$ cat src/rtl/traffic_light_ctrl.sv
// Two-way intersection controller: NS/EW phases with all-red clearance, EW car demand,
// latched pedestrian walk phase and a flashing-yellow fault mode.
module traffic_light_ctrl #(
  parameter int NS_GREEN_CYC = 8,
  parameter int EW_GREEN_CYC = 6,
  parameter int YELLOW_CYC   = 3,
  parameter int ALLRED_CYC   = 2,
  parameter int WALK_CYC     = 5,
  parameter int FLASH_HALF   = 4,
  parameter int CNT_W        = 8
) (
  input  logic       clk,
  input  logic       reset,
  input  logic       ew_car,
  input  logic       ped_req,
  input  logic       flash,
  output logic [2:0] ns_light,
  output logic [2:0] ew_light,
  output logic       walk,
  output logic       ped_wait,
  output logic [2:0] state_o
);

  typedef enum logic [2:0] {
    RED2  = 3'd0,
    NS_G  = 3'd1,
    NS_Y  = 3'd2,
    RED1  = 3'd3,
    EW_G  = 3'd4,
    EW_Y  = 3'd5,
    WALK  = 3'd6,
    FLASH = 3'd7
  } state_t;

  localparam logic [CNT_W-1:0] T_NSG    = CNT_W'(NS_GREEN_CYC - 1);
  localparam logic [CNT_W-1:0] T_EWG    = CNT_W'(EW_GREEN_CYC - 1);
  localparam logic [CNT_W-1:0] T_YEL    = CNT_W'(YELLOW_CYC - 1);
  localparam logic [CNT_W-1:0] T_ALLRED = CNT_W'(ALLRED_CYC - 1);
  localparam logic [CNT_W-1:0] T_WALK   = CNT_W'(WALK_CYC - 1);
  localparam logic [CNT_W-1:0] T_FLASH  = CNT_W'(FLASH_HALF - 1);
  localparam logic [CNT_W-1:0] ONE      = CNT_W'(1);

  localparam logic [2:0] L_RED = 3'b100;
  localparam logic [2:0] L_YEL = 3'b010;
  localparam logic [2:0] L_GRN = 3'b001;
  localparam logic [2:0] L_OFF = 3'b000;

  state_t           state;
  logic [CNT_W-1:0] timer;
  logic             blink;
  logic             expired;

  assign expired = (timer == '0);

  always_ff @(posedge clk or negedge reset) begin
    if (!reset) begin
      state    <= RED2;
      timer    <= T_ALLRED;
      blink    <= 1'b1;
      ped_wait <= 1'b0;
    end else begin
      if (ped_req) ped_wait <= 1'b1;
      if (flash && state != FLASH) begin
        state <= FLASH;
        timer <= T_FLASH;
        blink <= 1'b1;
      end else if (state == FLASH) begin
        if (!flash) begin
          state <= RED2;
          timer <= T_ALLRED;
          blink <= 1'b1;
        end else if (expired) begin
          blink <= ~blink;
          timer <= T_FLASH;
        end else begin
          timer <= timer - ONE;
        end
      end else if (!expired) begin
        timer <= timer - ONE;
      end else begin
        case (state)
          RED2: begin
            // Clearing here, after the set above, lets the walk entry win over a new press.
            if (ped_wait) begin
              state    <= WALK;
              timer    <= T_WALK;
              ped_wait <= 1'b0;
            end else begin
              state <= NS_G;
              timer <= T_NSG;
            end
          end
          NS_G: begin
            // Without demand NS green rests with the timer parked at zero.
            if (ew_car || ped_wait) begin
              state <= NS_Y;
              timer <= T_YEL;
            end
          end
          NS_Y: begin
            state <= RED1;
            timer <= T_ALLRED;
          end
          RED1: begin
            state <= EW_G;
            timer <= T_EWG;
          end
          EW_G: begin
            state <= EW_Y;
            timer <= T_YEL;
          end
          EW_Y: begin
            state <= RED2;
            timer <= T_ALLRED;
          end
          WALK: begin
            state <= NS_G;
            timer <= T_NSG;
          end
          default: begin
            state <= RED2;
            timer <= T_ALLRED;
          end
        endcase
      end
    end
  end

  // Lamps decode straight from the registered state so they change with state_o.
  always_comb begin
    ns_light = L_RED;
    ew_light = L_RED;
    walk     = 1'b0;
    case (state)
      NS_G:  ns_light = L_GRN;
      NS_Y:  ns_light = L_YEL;
      EW_G:  ew_light = L_GRN;
      EW_Y:  ew_light = L_YEL;
      WALK:  walk     = 1'b1;
      FLASH: begin
        ns_light = blink ? L_YEL : L_OFF;
        ew_light = blink ? L_YEL : L_OFF;
      end
      default: ;
    endcase
  end

  assign state_o = state;

endmodule
$ cat config.mk
export PLATFORM = asap7
export DESIGN_NAME = traffic_light_ctrl
export DESIGN_NICKNAME = d
export VERILOG_FILES = /design/src/rtl/traffic_light_ctrl.sv
export SDC_FILE = /design/constraint.sdc
export NUM_CORES = 1
export LEC_CHECK = 0
export BUFFER_PORTS_ARGS = -buffer_cell BUFx2_ASAP7_75t_R
export CAP_MARGIN = 20
export CORE_MARGIN = 1
export CORE_UTILIZATION = 60
export CORNER = TC
export CTS_CLUSTER_DIAMETER = 40
export DETAILED_ROUTE_END_ITERATION = 16
export PLACE_DENSITY = 0.85
export SYNTH_ARGS = -nofsm -noshare
export SYNTH_HDL_FRONTEND = slang
export SYNTH_SLANG_ARGS = --single-unit
export TNS_END_PERCENT = 30
$ cat constraint.sdc
# times in ps, capacitances in fF
create_clock -name clk -period 730 [get_ports clk]
set_clock_uncertainty 20 [all_clocks]
set_input_delay 36.5 -clock clk [delete_from_list [all_inputs] [get_ports clk]]
set_output_delay 36.5 -clock clk [all_outputs]
set_load 2 [all_outputs]
==> results by group, run 1 <==
Yosys
  • Top cell type's share of synthesized area: 36.1%
  • Unique cell type count in the Yosys netlist: 28
  • Yosys top cell by area: DFFASRHQNx1
  • Cells after Synth: 103
  • Count leader, synth: DFFASRHQNx1
  • Synth Warn #: 1
  • Synth top area cells: DFFASRHQNx1 36%, OA21x2 9.0%, AND2x2 4.5%, AND3x1 4.5%, NAND2x1 4.5%
  • Post-synth ARST share: 100%
  • Top FF cell, synth: DFFASRHQNx1
  • Number of synthesized register bits: 13
  • Share of the yosys chip area belonging to registers: 36.1%
  • Post-Syn Area: 13.6 sq um
  • Syn avg cell area: 0.132 sq um
  • Post-synth top cells: 13 x DFFASRHQNx1, 12 x OA21x2, 8 x INVx1

Finish
  • Post-route non-filler standard cell count: 165
  • Fillcell total: 125
  • Reg area: 4.93 sq um
  • Number of antenna cells inserted: 0
  • Post-route cell area: 16.2 sq um
  • Nets: 137
  • Final core occ: 75.2%
  • Share of layout cells above drive strength 1: 41.2%
  • Area occupied by multi-input gates: 7.64 sq um
  • Layout area overhead: 18.9%

Floorplanning
  • Initial Util: 63.2%
  • Die width: 6.77 um
  • Num rows: 17
  • Number of I/O pins: 16
  • Die Area: 45.8 sq um
  • Core Box Area: 21.6 sq um
  • Die Height: 6.77 um

Critical path
  • Critical R2R Launch: state_o[0]
  • Setup crit end kind: output pin
  • Crit-path max FO: 16
  • CP startpoint: state_o[0]
  • CP required: 674 ps
  • Critical Path Start Type: register
  • Arr. time, crit path: 290 ps
  • Type of the worst setup path: reg -> out

Global routing
  • GR Util M4: 3.08%
  • Vias in the first global route: 902
  • Largest net degree at the start of global routing: 17
  • First-pass GRT wire length: 391 um
  • GRT Total Usage: 7.12%
  • M2 usage: 14.8%
  • Grt M3 use: 14.0%
  • Total gr overflow: 0
  • Most crowded layer after global routing: M2

Timing
  • Hold Fails Final Rpt: 0
  • Worst slew pin tran: 115 ps
  • Part of the cycle the worst path needs: 47.5%
  • Slew headroom: 64.1%
  • RSZ-0062 raised after global routing: false
  • Fmax: 2.88 GHz
  • Final setup viols: 0
  • Final Max Slew Viols: 0
  • Setup_tns: 0 ps
  • Fin crit period: 347 ps

Flow run
  • Max Cap Violations: 0

Detailed routing
  • WL M3: 123 um
  • DRC errors left: 0
  • Routed length on M2: 81 um
  • Drt total wl: 238 um
  • Initial DRC Count: 12
  • Drt pass-1 iters: 2
  • Total number of vias: 1050
  • Routed Antenna Nets: 0
  • M4 WL: 21 um
  • Routed length per instance: 1.44 um
  • Via-per-instance ratio: 6.36

Place
  • Placed instance count: 158
  • GPL Wtd Cong: 0.486
  • PortBufs: 15
  • Hpwl dp: 185 um
  • DP Area: 15.6 sq um

Pwr
  • Register share of total power: 28.5%
  • Comb pwr share: 60.7%
  • Net switching share of the total power: 41.7%
  • Clock Power Share: 10.8%
  • Pint: 91.6 uW
  • PwrDens: 9680 nW/um^2
  • Leakage Power: 11.5 nW
  • Peak VDD IR: 3.51 mV
  • NetSw: 65.4 uW

Clock network
  • CTS buffer count: 3
  • H-Tree Level Count: 1
  • Clk pin slew, worst setup/hold paths: 26 ps
  • Post-CTS Resized: 0
  • TritonCTS clock tree: built
  • Root Driver: BUFx2
  • Worst skew pair latency: 43 ps
  • TritonCTS Sinks: 13
  • Clock Path Buffers: 2

Outcome
  • Status: complete, no violations

Hold path
  • HP Class: in -> async
-- placed cells by master (no fill, tap or decap), types with 4 or more instances in the layout --
cell type    count
BUFx2           21
DFFASRHQNx1     13
TIEHIx1         13
OA21x2          12
INVx1            8
AND3x1           7
NAND2x1          7
AND2x2           7
OR3x1            6
NOR2x1           5
AOI21x1          4
AO21x1           4
-- worst max-delay path: stages, from the launching register on --
cell         delay (ps)
DFFASRHQNx1         109
INVx1                54
OR3x1                41
OA21x2               19
BUFx2                22
-- power groups by stage --
| stage | Combinational, mW | Clock (mW) | Sequential [mW] |
|---|---|---|---|
| final | 0.0953 | 0.0169 | 0.0447 |
| after global placement | 0.0938 | 0 | 0.0449 |
| after detailed placement | 0.0947 | 0 | 0.0453 |
| after floorplan | 0.0950 | 0 | 0.0365 |
| after global routing | 0.0991 | 0.0176 | 0.0458 |
| after CTS | 0.0953 | 0.0171 | 0.0446 |
-- sequential cells by signal, indices dropped and copies added (netlist names) --
signal,cells
blink,1
ped_wait,1
state_o,3
timer,8
-- logic make-up after synthesis --
| family | count (synthesis) | synth area share, % |
|---|---|---|
| xor+xnor | 4 | 4.71 |
| buf+inv | 14 | 7.49 |
| simple gates | 43 | 29.0 |
| other cells | 1 | 0.321 |
| fa+ha+maj | 1 | 0.963 |
| compound gates | 27 | 21.4 |
| flops | 13 | 36.1 |
-- stage by stage --
step	power (mW)	hold slack, ps	setup WS, ps
after floorplan	0.131	-10.2	450
after detailed placement	0.140	23.9	395
after global placement	0.139	23.5	400
final	0.157	2.34	383
after CTS	0.157	2.80	383
after global routing	0.163	3.46	372
-- worst paths after layout --
kind                                to  slack [ps]  cells after the start
max                        ns_light[2]         383                      4
min                         state_o[0]           2                      3
max reg2reg                 state_o[2]         390                      5
min reg2reg                      blink          50                      1
max in group asynchronous        blink         645                      3
min in group clk              timer[0]          11                      3
-- layout make-up --
class | instances | share of cell area (%)
clock buffer | 4 | 2.61
inverter | 8 | 2.16
multi-input combinational | 75 | 47.1
sequential | 13 | 30.4
tap | 34 | 6.12
tie | 13 | 3.51
timing repair buffer | 18 | 8.09
-- routing by layer --
layer	up-vias	part of all wire (%)
M7	-	0
M6	0	0
M5	0	5.0
M2	552	34
M1	401	-
M4	17	8.8
M3	80	52
-- timing repair --
item / CTS / global route
hold buffers: 3 / 0
hold endpoints to repair: 14 / 0
setup buffers: 0 / 0
No activity file was read; power rests on OpenSTA's default activity.
==> run 2, diff against run 1 <==
CORE_UTILIZATION = 56   (was 60)
PLACE_DENSITY = 0.8   (was 0.85)
clock period = 340 ps   (was 730 ps; I/O delays follow)
==> run 2 against run 1 <==
Cell area increased by 2.2%. First-iteration DRC count up 130%. Utilization is 0.94 points lower. Hold slack gained 0.33 ps. Combinational power up 140%. Power grew 110%. Clock power grew 56%. Sequential share of layout area fell by 0.64 points. Cell count grew 3.6%. Critical path depth rose by 1.
==> results by group, run 2 (synthesis gave the netlist of run 1 again) <==
Finish
  • Area occupied by multi-input gates: 7.64 sq um
  • Fillcell total: 129
  • Number of antenna cells inserted: 0
  • Nets: 143
  • Reg area: 4.93 sq um
  • Max reg flops: 8
  • Top reg by flops: timer
  • Share of layout cells above drive strength 1: 43.8%
  • Post-route cell area: 16.6 sq um
  • Commonest non-fill, non-tap cells in the layout: 25 x BUFx2, 13 x DFFASRHQNx1, 13 x TIEHIx1
  • Layout area overhead: 21.5%
  • Commonest non-fill, non-tap cell in the layout: BUFx2

Detailed routing
  • Routed length per instance: 1.44 um
  • Routed Antenna Nets: 0
  • Drt total wl: 246 um
  • Via-per-instance ratio: 6.30
  • Total number of vias: 1077
  • DRC errors left: 0
  • Initial DRC Count: 28
  • Drt pass-1 iters: 4

Place
  • GPL Wtd Cong: 0.504
  • PortBufs: 15
  • DP Area: 15.8 sq um
  • Hpwl dp: 187 um

Timing
  • Part of the cycle the worst path needs: 89.3%
  • Hold Fails Final Rpt: 0
  • Fin crit period: 303 ps
  • Setup_tns: 0 ps
  • Worst slew pin tran: 63.6 ps
  • Final Max Slew Viols: 0
  • RSZ-0062 raised after global routing: false
  • Final setup viols: 0
  • Slew headroom: 80.1%
  • Fmax: 3.30 GHz

Critical path
  • Worst reg2reg setup slack: 37 ps
  • CP max-delay cell: DFFASRHQNx1
  • Crit-path max FO: 8
  • Setup crit end kind: register
  • CP Buf/Inv Count: 0
  • Worst R2R Path Depth: 5
  • Critical path's top delay family: simple AND/OR/NAND/NOR gates
  • CP required: 358 ps
  • Critical Path Start Type: register
  • Arr. time, crit path: 322 ps
  • CP startpoint: timer[0]
  • Type of the worst setup path: reg -> reg
  • End of the worst register-to-register path: state_o[2]
  • Critical R2R Launch: timer[0]
  • Max incr delay on CP: 73 ps
  • Cell chain of the critical path: AND4x1 -> NAND2x1 -> AO221x1 -> OR4x1 -> AND3x2
  • Crit. path cell count: 5

Floorplanning
  • Die Height: 6.93 um
  • Core Box Area: 22.3 sq um
  • Die width: 6.93 um
  • Num rows: 17
  • Number of I/O pins: 16
  • Initial Util: 61.1%
  • Die Area: 48.1 sq um

Global routing
  • Vias in the first global route: 999
  • Largest net degree at the start of global routing: 16
  • GRT Total Usage: 6.64%
  • Total gr overflow: 0
  • First-pass GRT wire length: 420 um

Clock network
  • Post-CTS Setup Bufs: 0
  • Clock Path Buffers: 2
  • Root Driver: BUFx2
  • Clk pin slew, worst setup/hold paths: 24 ps
  • Worst skew pair latency: 41 ps
  • CTS buffer count: 3
  • TritonCTS Sinks: 13
  • TritonCTS clock tree: built
  • Post-CTS Resized: 0
  • Hold-fix buffers at CTS: 6
  • H-Tree Level Count: 1

Pwr
  • Leakage Power: 11.7 nW
  • PwrDens: 20200 nW/um^2
  • Peak VDD IR: 7.51 mV

Flow run
  • Max Cap Violations: 0

Outcome
  • Status: complete, no violations

Hold path
  • HP Class: in -> async
run 2: cell count changes in the layout (fill, tap and decap cells not counted), sizes merged:
cell,before,now
BUF,22,28
run 2: where the power goes:
group	internal (mW)	total [mW]	switching, mW
combinational	0.117	0.229	0.111
clock	0.0119	0.0263	0.0144
sequential	0.0638	0.0796	0.0159
total	0.193	0.335	0.141
run 2: tightest hold or removal path, delay by kind of cell:
family	cells	cell delay, ps
buf+inv	4	80
run 2: worst max path at each step:
stage / to / slack [ps]
6_report: state_o[2] / 37
5_1_grt: state_o[2] / 31
4_1_cts: state_o[2] / 42
3_5_place_dp: state_o[2] / 44
3_3_place_gp: state_o[2] / 50
2_1_floorplan: state_o[2] / 60
run 2: per-layer routing:
metal  routed length, um  GRT usage, %  part of all wire [%]
M6                     0             0                     0
M3                   121          12.8                    49
M2                    89          13.9                    36
M7                     0             0                     0
M5                    13          3.85                   5.3
M4                    22          1.97                   8.9
run 2: through the flow:
step	std cells	setup slack, ps	hold slack, ps	power [mW]	util [%]
2_1_floorplan	115	59.8	-29.7	0.282	-
3_3_place_gp	161	50.4	4.09	0.306	71.0
3_5_place_dp	161	44.3	4.60	0.308	71.0
4_1_cts	171	42.3	1.77	0.335	74.2
5_1_grt	171	31.3	4.23	0.347	74.2
6_report	171	36.5	2.67	0.335	74.2
run 2: cell type report:
| cell class | count | share of cell area (%) |
|---|---|---|
| clock buffers | 4 | 1.76 |
| inverters | 8 | 2.11 |
| multi-input cells | 75 | 46.1 |
| flip-flops and latches | 13 | 29.8 |
| well taps | 34 | 5.99 |
| tie cells | 13 | 3.43 |
| repair buffers | 24 | 10.8 |
==> run 3, diff against run 2 <==
CELL_PAD_IN_SITES_DETAIL_PLACEMENT = 0   (was not set)
CELL_PAD_IN_SITES_GLOBAL_PLACEMENT = 2   (was not set)
CORE_UTILIZATION = 37   (was 56)
PLACE_DENSITY = not set   (was 0.8)
PLACE_DENSITY_LB_ADDON = 0.1   (was not set)
==> run 3 against run 2 <==
Cell area increased by 2.8%. Hold slack got worse by 2.0 ps. Clock power is essentially flat. Non-clock buffer count increased by 2. Die area rose by 35%. First-iteration DRC count shrank 64%. Fmax shrank 0.23%. Wire length rose by 10%. Utilization shrank 26 points. Sequential share of layout area shrank 0.82 points. Largest cell class unchanged. Highest routed layer unchanged.
==> results by group, run 3 (synthesis gave the netlist of run 1 again) <==
Clock network
  • CTS buffer count: 3
  • Worst skew pair latency: 42 ps
  • Post-CTS Setup Bufs: 0
  • Hold-fix buffers at CTS: 6
  • Root Driver: BUFx2
  • Clock Path Buffers: 2
  • TritonCTS Sinks: 13
  • Post-CTS Resized: 0
  • TritonCTS clock tree: built
  • Clk pin slew, worst setup/hold paths: 24 ps
  • H-Tree Level Count: 1

Pwr
  • PwrDens: 19800 nW/um^2
  • Peak VDD IR: 4.11 mV
  • Leakage Power: 12.1 nW

Hold path
  • HP Class: in -> async

Timing
  • Fmax: 3.29 GHz
  • Fin crit period: 304 ps
  • Final WS setup: 35.8 ps
  • Slew headroom: 79.9%
  • Final Max Slew Viols: 0
  • Part of the cycle the worst path needs: 89.5%
  • RSZ-0062 raised after global routing: false
  • Setup_tns: 0 ps
  • Hold Fails Final Rpt: 0
  • Final setup viols: 0
  • Worst slew pin tran: 64.2 ps

Global routing
  • Total gr overflow: 0
  • GRT Total Usage: 5.42%
  • First-pass GRT wire length: 446 um
  • Largest net degree at the start of global routing: 16
  • Vias in the first global route: 1021

Detailed routing
  • Initial DRC Count: 10
  • Routed length on M2: 109 um
  • Routed Antenna Nets: 0
  • WL M3: 132 um
  • Drt total wl: 271 um
  • DRC errors left: 0
  • Uppermost layer routed: M5
  • Routed length per instance: 1.48 um
  • Total number of vias: 1059
  • M4 WL: 17 um
  • Via-per-instance ratio: 5.79
  • Drt pass-1 iters: 2

Critical path
  • Setup crit end kind: register
  • Max incr delay on CP: 72 ps
  • Arr. time, crit path: 322 ps
  • Type of the worst setup path: reg -> reg
  • Cell chain of the critical path: AND4x1 -> NAND2x1 -> AO221x1 -> OR4x1 -> AND3x2
  • Crit-path max FO: 8
  • CP required: 358 ps
  • CP max-delay cell: DFFASRHQNx1
  • Critical Path Start Type: register

Finish
  • Layout area overhead: 24.9%
  • Max reg flops: 8
  • Number of antenna cells inserted: 0
  • Post-route non-filler standard cell count: 183
  • Commonest non-fill, non-tap cells in the layout: 25 x BUFx2, 13 x DFFASRHQNx1, 13 x TIEHIx1
  • Nets: 145
  • Final core occ: 47.8%
  • Fillcell total: 220
  • Top reg by flops: timer
  • Share of layout cells above drive strength 1: 44.6%
  • Commonest non-fill, non-tap cell in the layout: BUFx2
  • Reg area: 4.93 sq um
  • Area occupied by multi-input gates: 7.64 sq um

Floorplanning
  • Num rows: 22
  • Die width: 8.07 um
  • Core Box Area: 35.6 sq um
  • Number of I/O pins: 16
  • Die Area: 65.1 sq um
  • Initial Util: 38.3%
  • Die Height: 8.07 um

Place
  • Hpwl dp: 206 um
  • Pre-CTS setup slack: 39.1 ps
  • PortBufs: 15
  • GPL Wtd Cong: 0.482
  • Placed instance count: 173

Outcome
  • Status: complete, no violations

Flow run
  • Max Cap Violations: 0
[run 3: power breakdown]
part	internal, mW	switching (mW)
clock	0.0119	0.0146
combinational	0.120	0.114
sequential	0.0638	0.0137
total	0.195	0.142
[run 3: area by class of cell]
| class | count | area share (%) |
|---|---|---|
| multi-input combinational | 75 | 44.9 |
| sequential | 13 | 28.9 |
| inverter | 8 | 2.05 |
| tap | 44 | 7.53 |
| timing repair buffer | 26 | 11.6 |
| tie | 13 | 3.34 |
| clock buffer | 4 | 1.71 |
[run 3: path summary, 6_finish.rpt]
check / startpoint / to / slack (ps) / cells after the start
min reg2reg: blink / blink / 51 / 1
max reg2reg: timer[0] / state_o[2] / 36 / 5
min: reset / timer[4] / 0.7 / 4
max: timer[0] / state_o[2] / 36 / 5
max in group asynchronous: reset / timer[0] / 258 / 4
min in group clk: flash / timer[0] / 9 / 4
[run 3: worst max-delay path: cells and delay by family, from the launching register on]
kind            cells  cell delay [ps]
compound gates      1               57
simple gates        4              150
flops               1               72
[run 3: per-stage QoR]
| step | hold slack (ps) | cell area [sq um] | power (mW) |
|---|---|---|---|
| floorplan | -29.7 | 14.2 | 0.282 |
| global route | 2.07 | 17.0 | 0.352 |
| CTS | 1.15 | 17.0 | 0.340 |
| detailed placement | 5.20 | 16.3 | 0.312 |
| finish | 0.720 | 17.0 | 0.338 |
| global placement | 4.61 | 16.3 | 0.313 |
[run 3: metal layers]
metal | track usage (%) | vias to the layer above
M7 | 0 | -
M6 | 0 | 0
M5 | 3.11 | 0
M4 | 2.08 | 9
M3 | 10.5 | 34
M2 | 11.1 | 599
M1 | - | 417
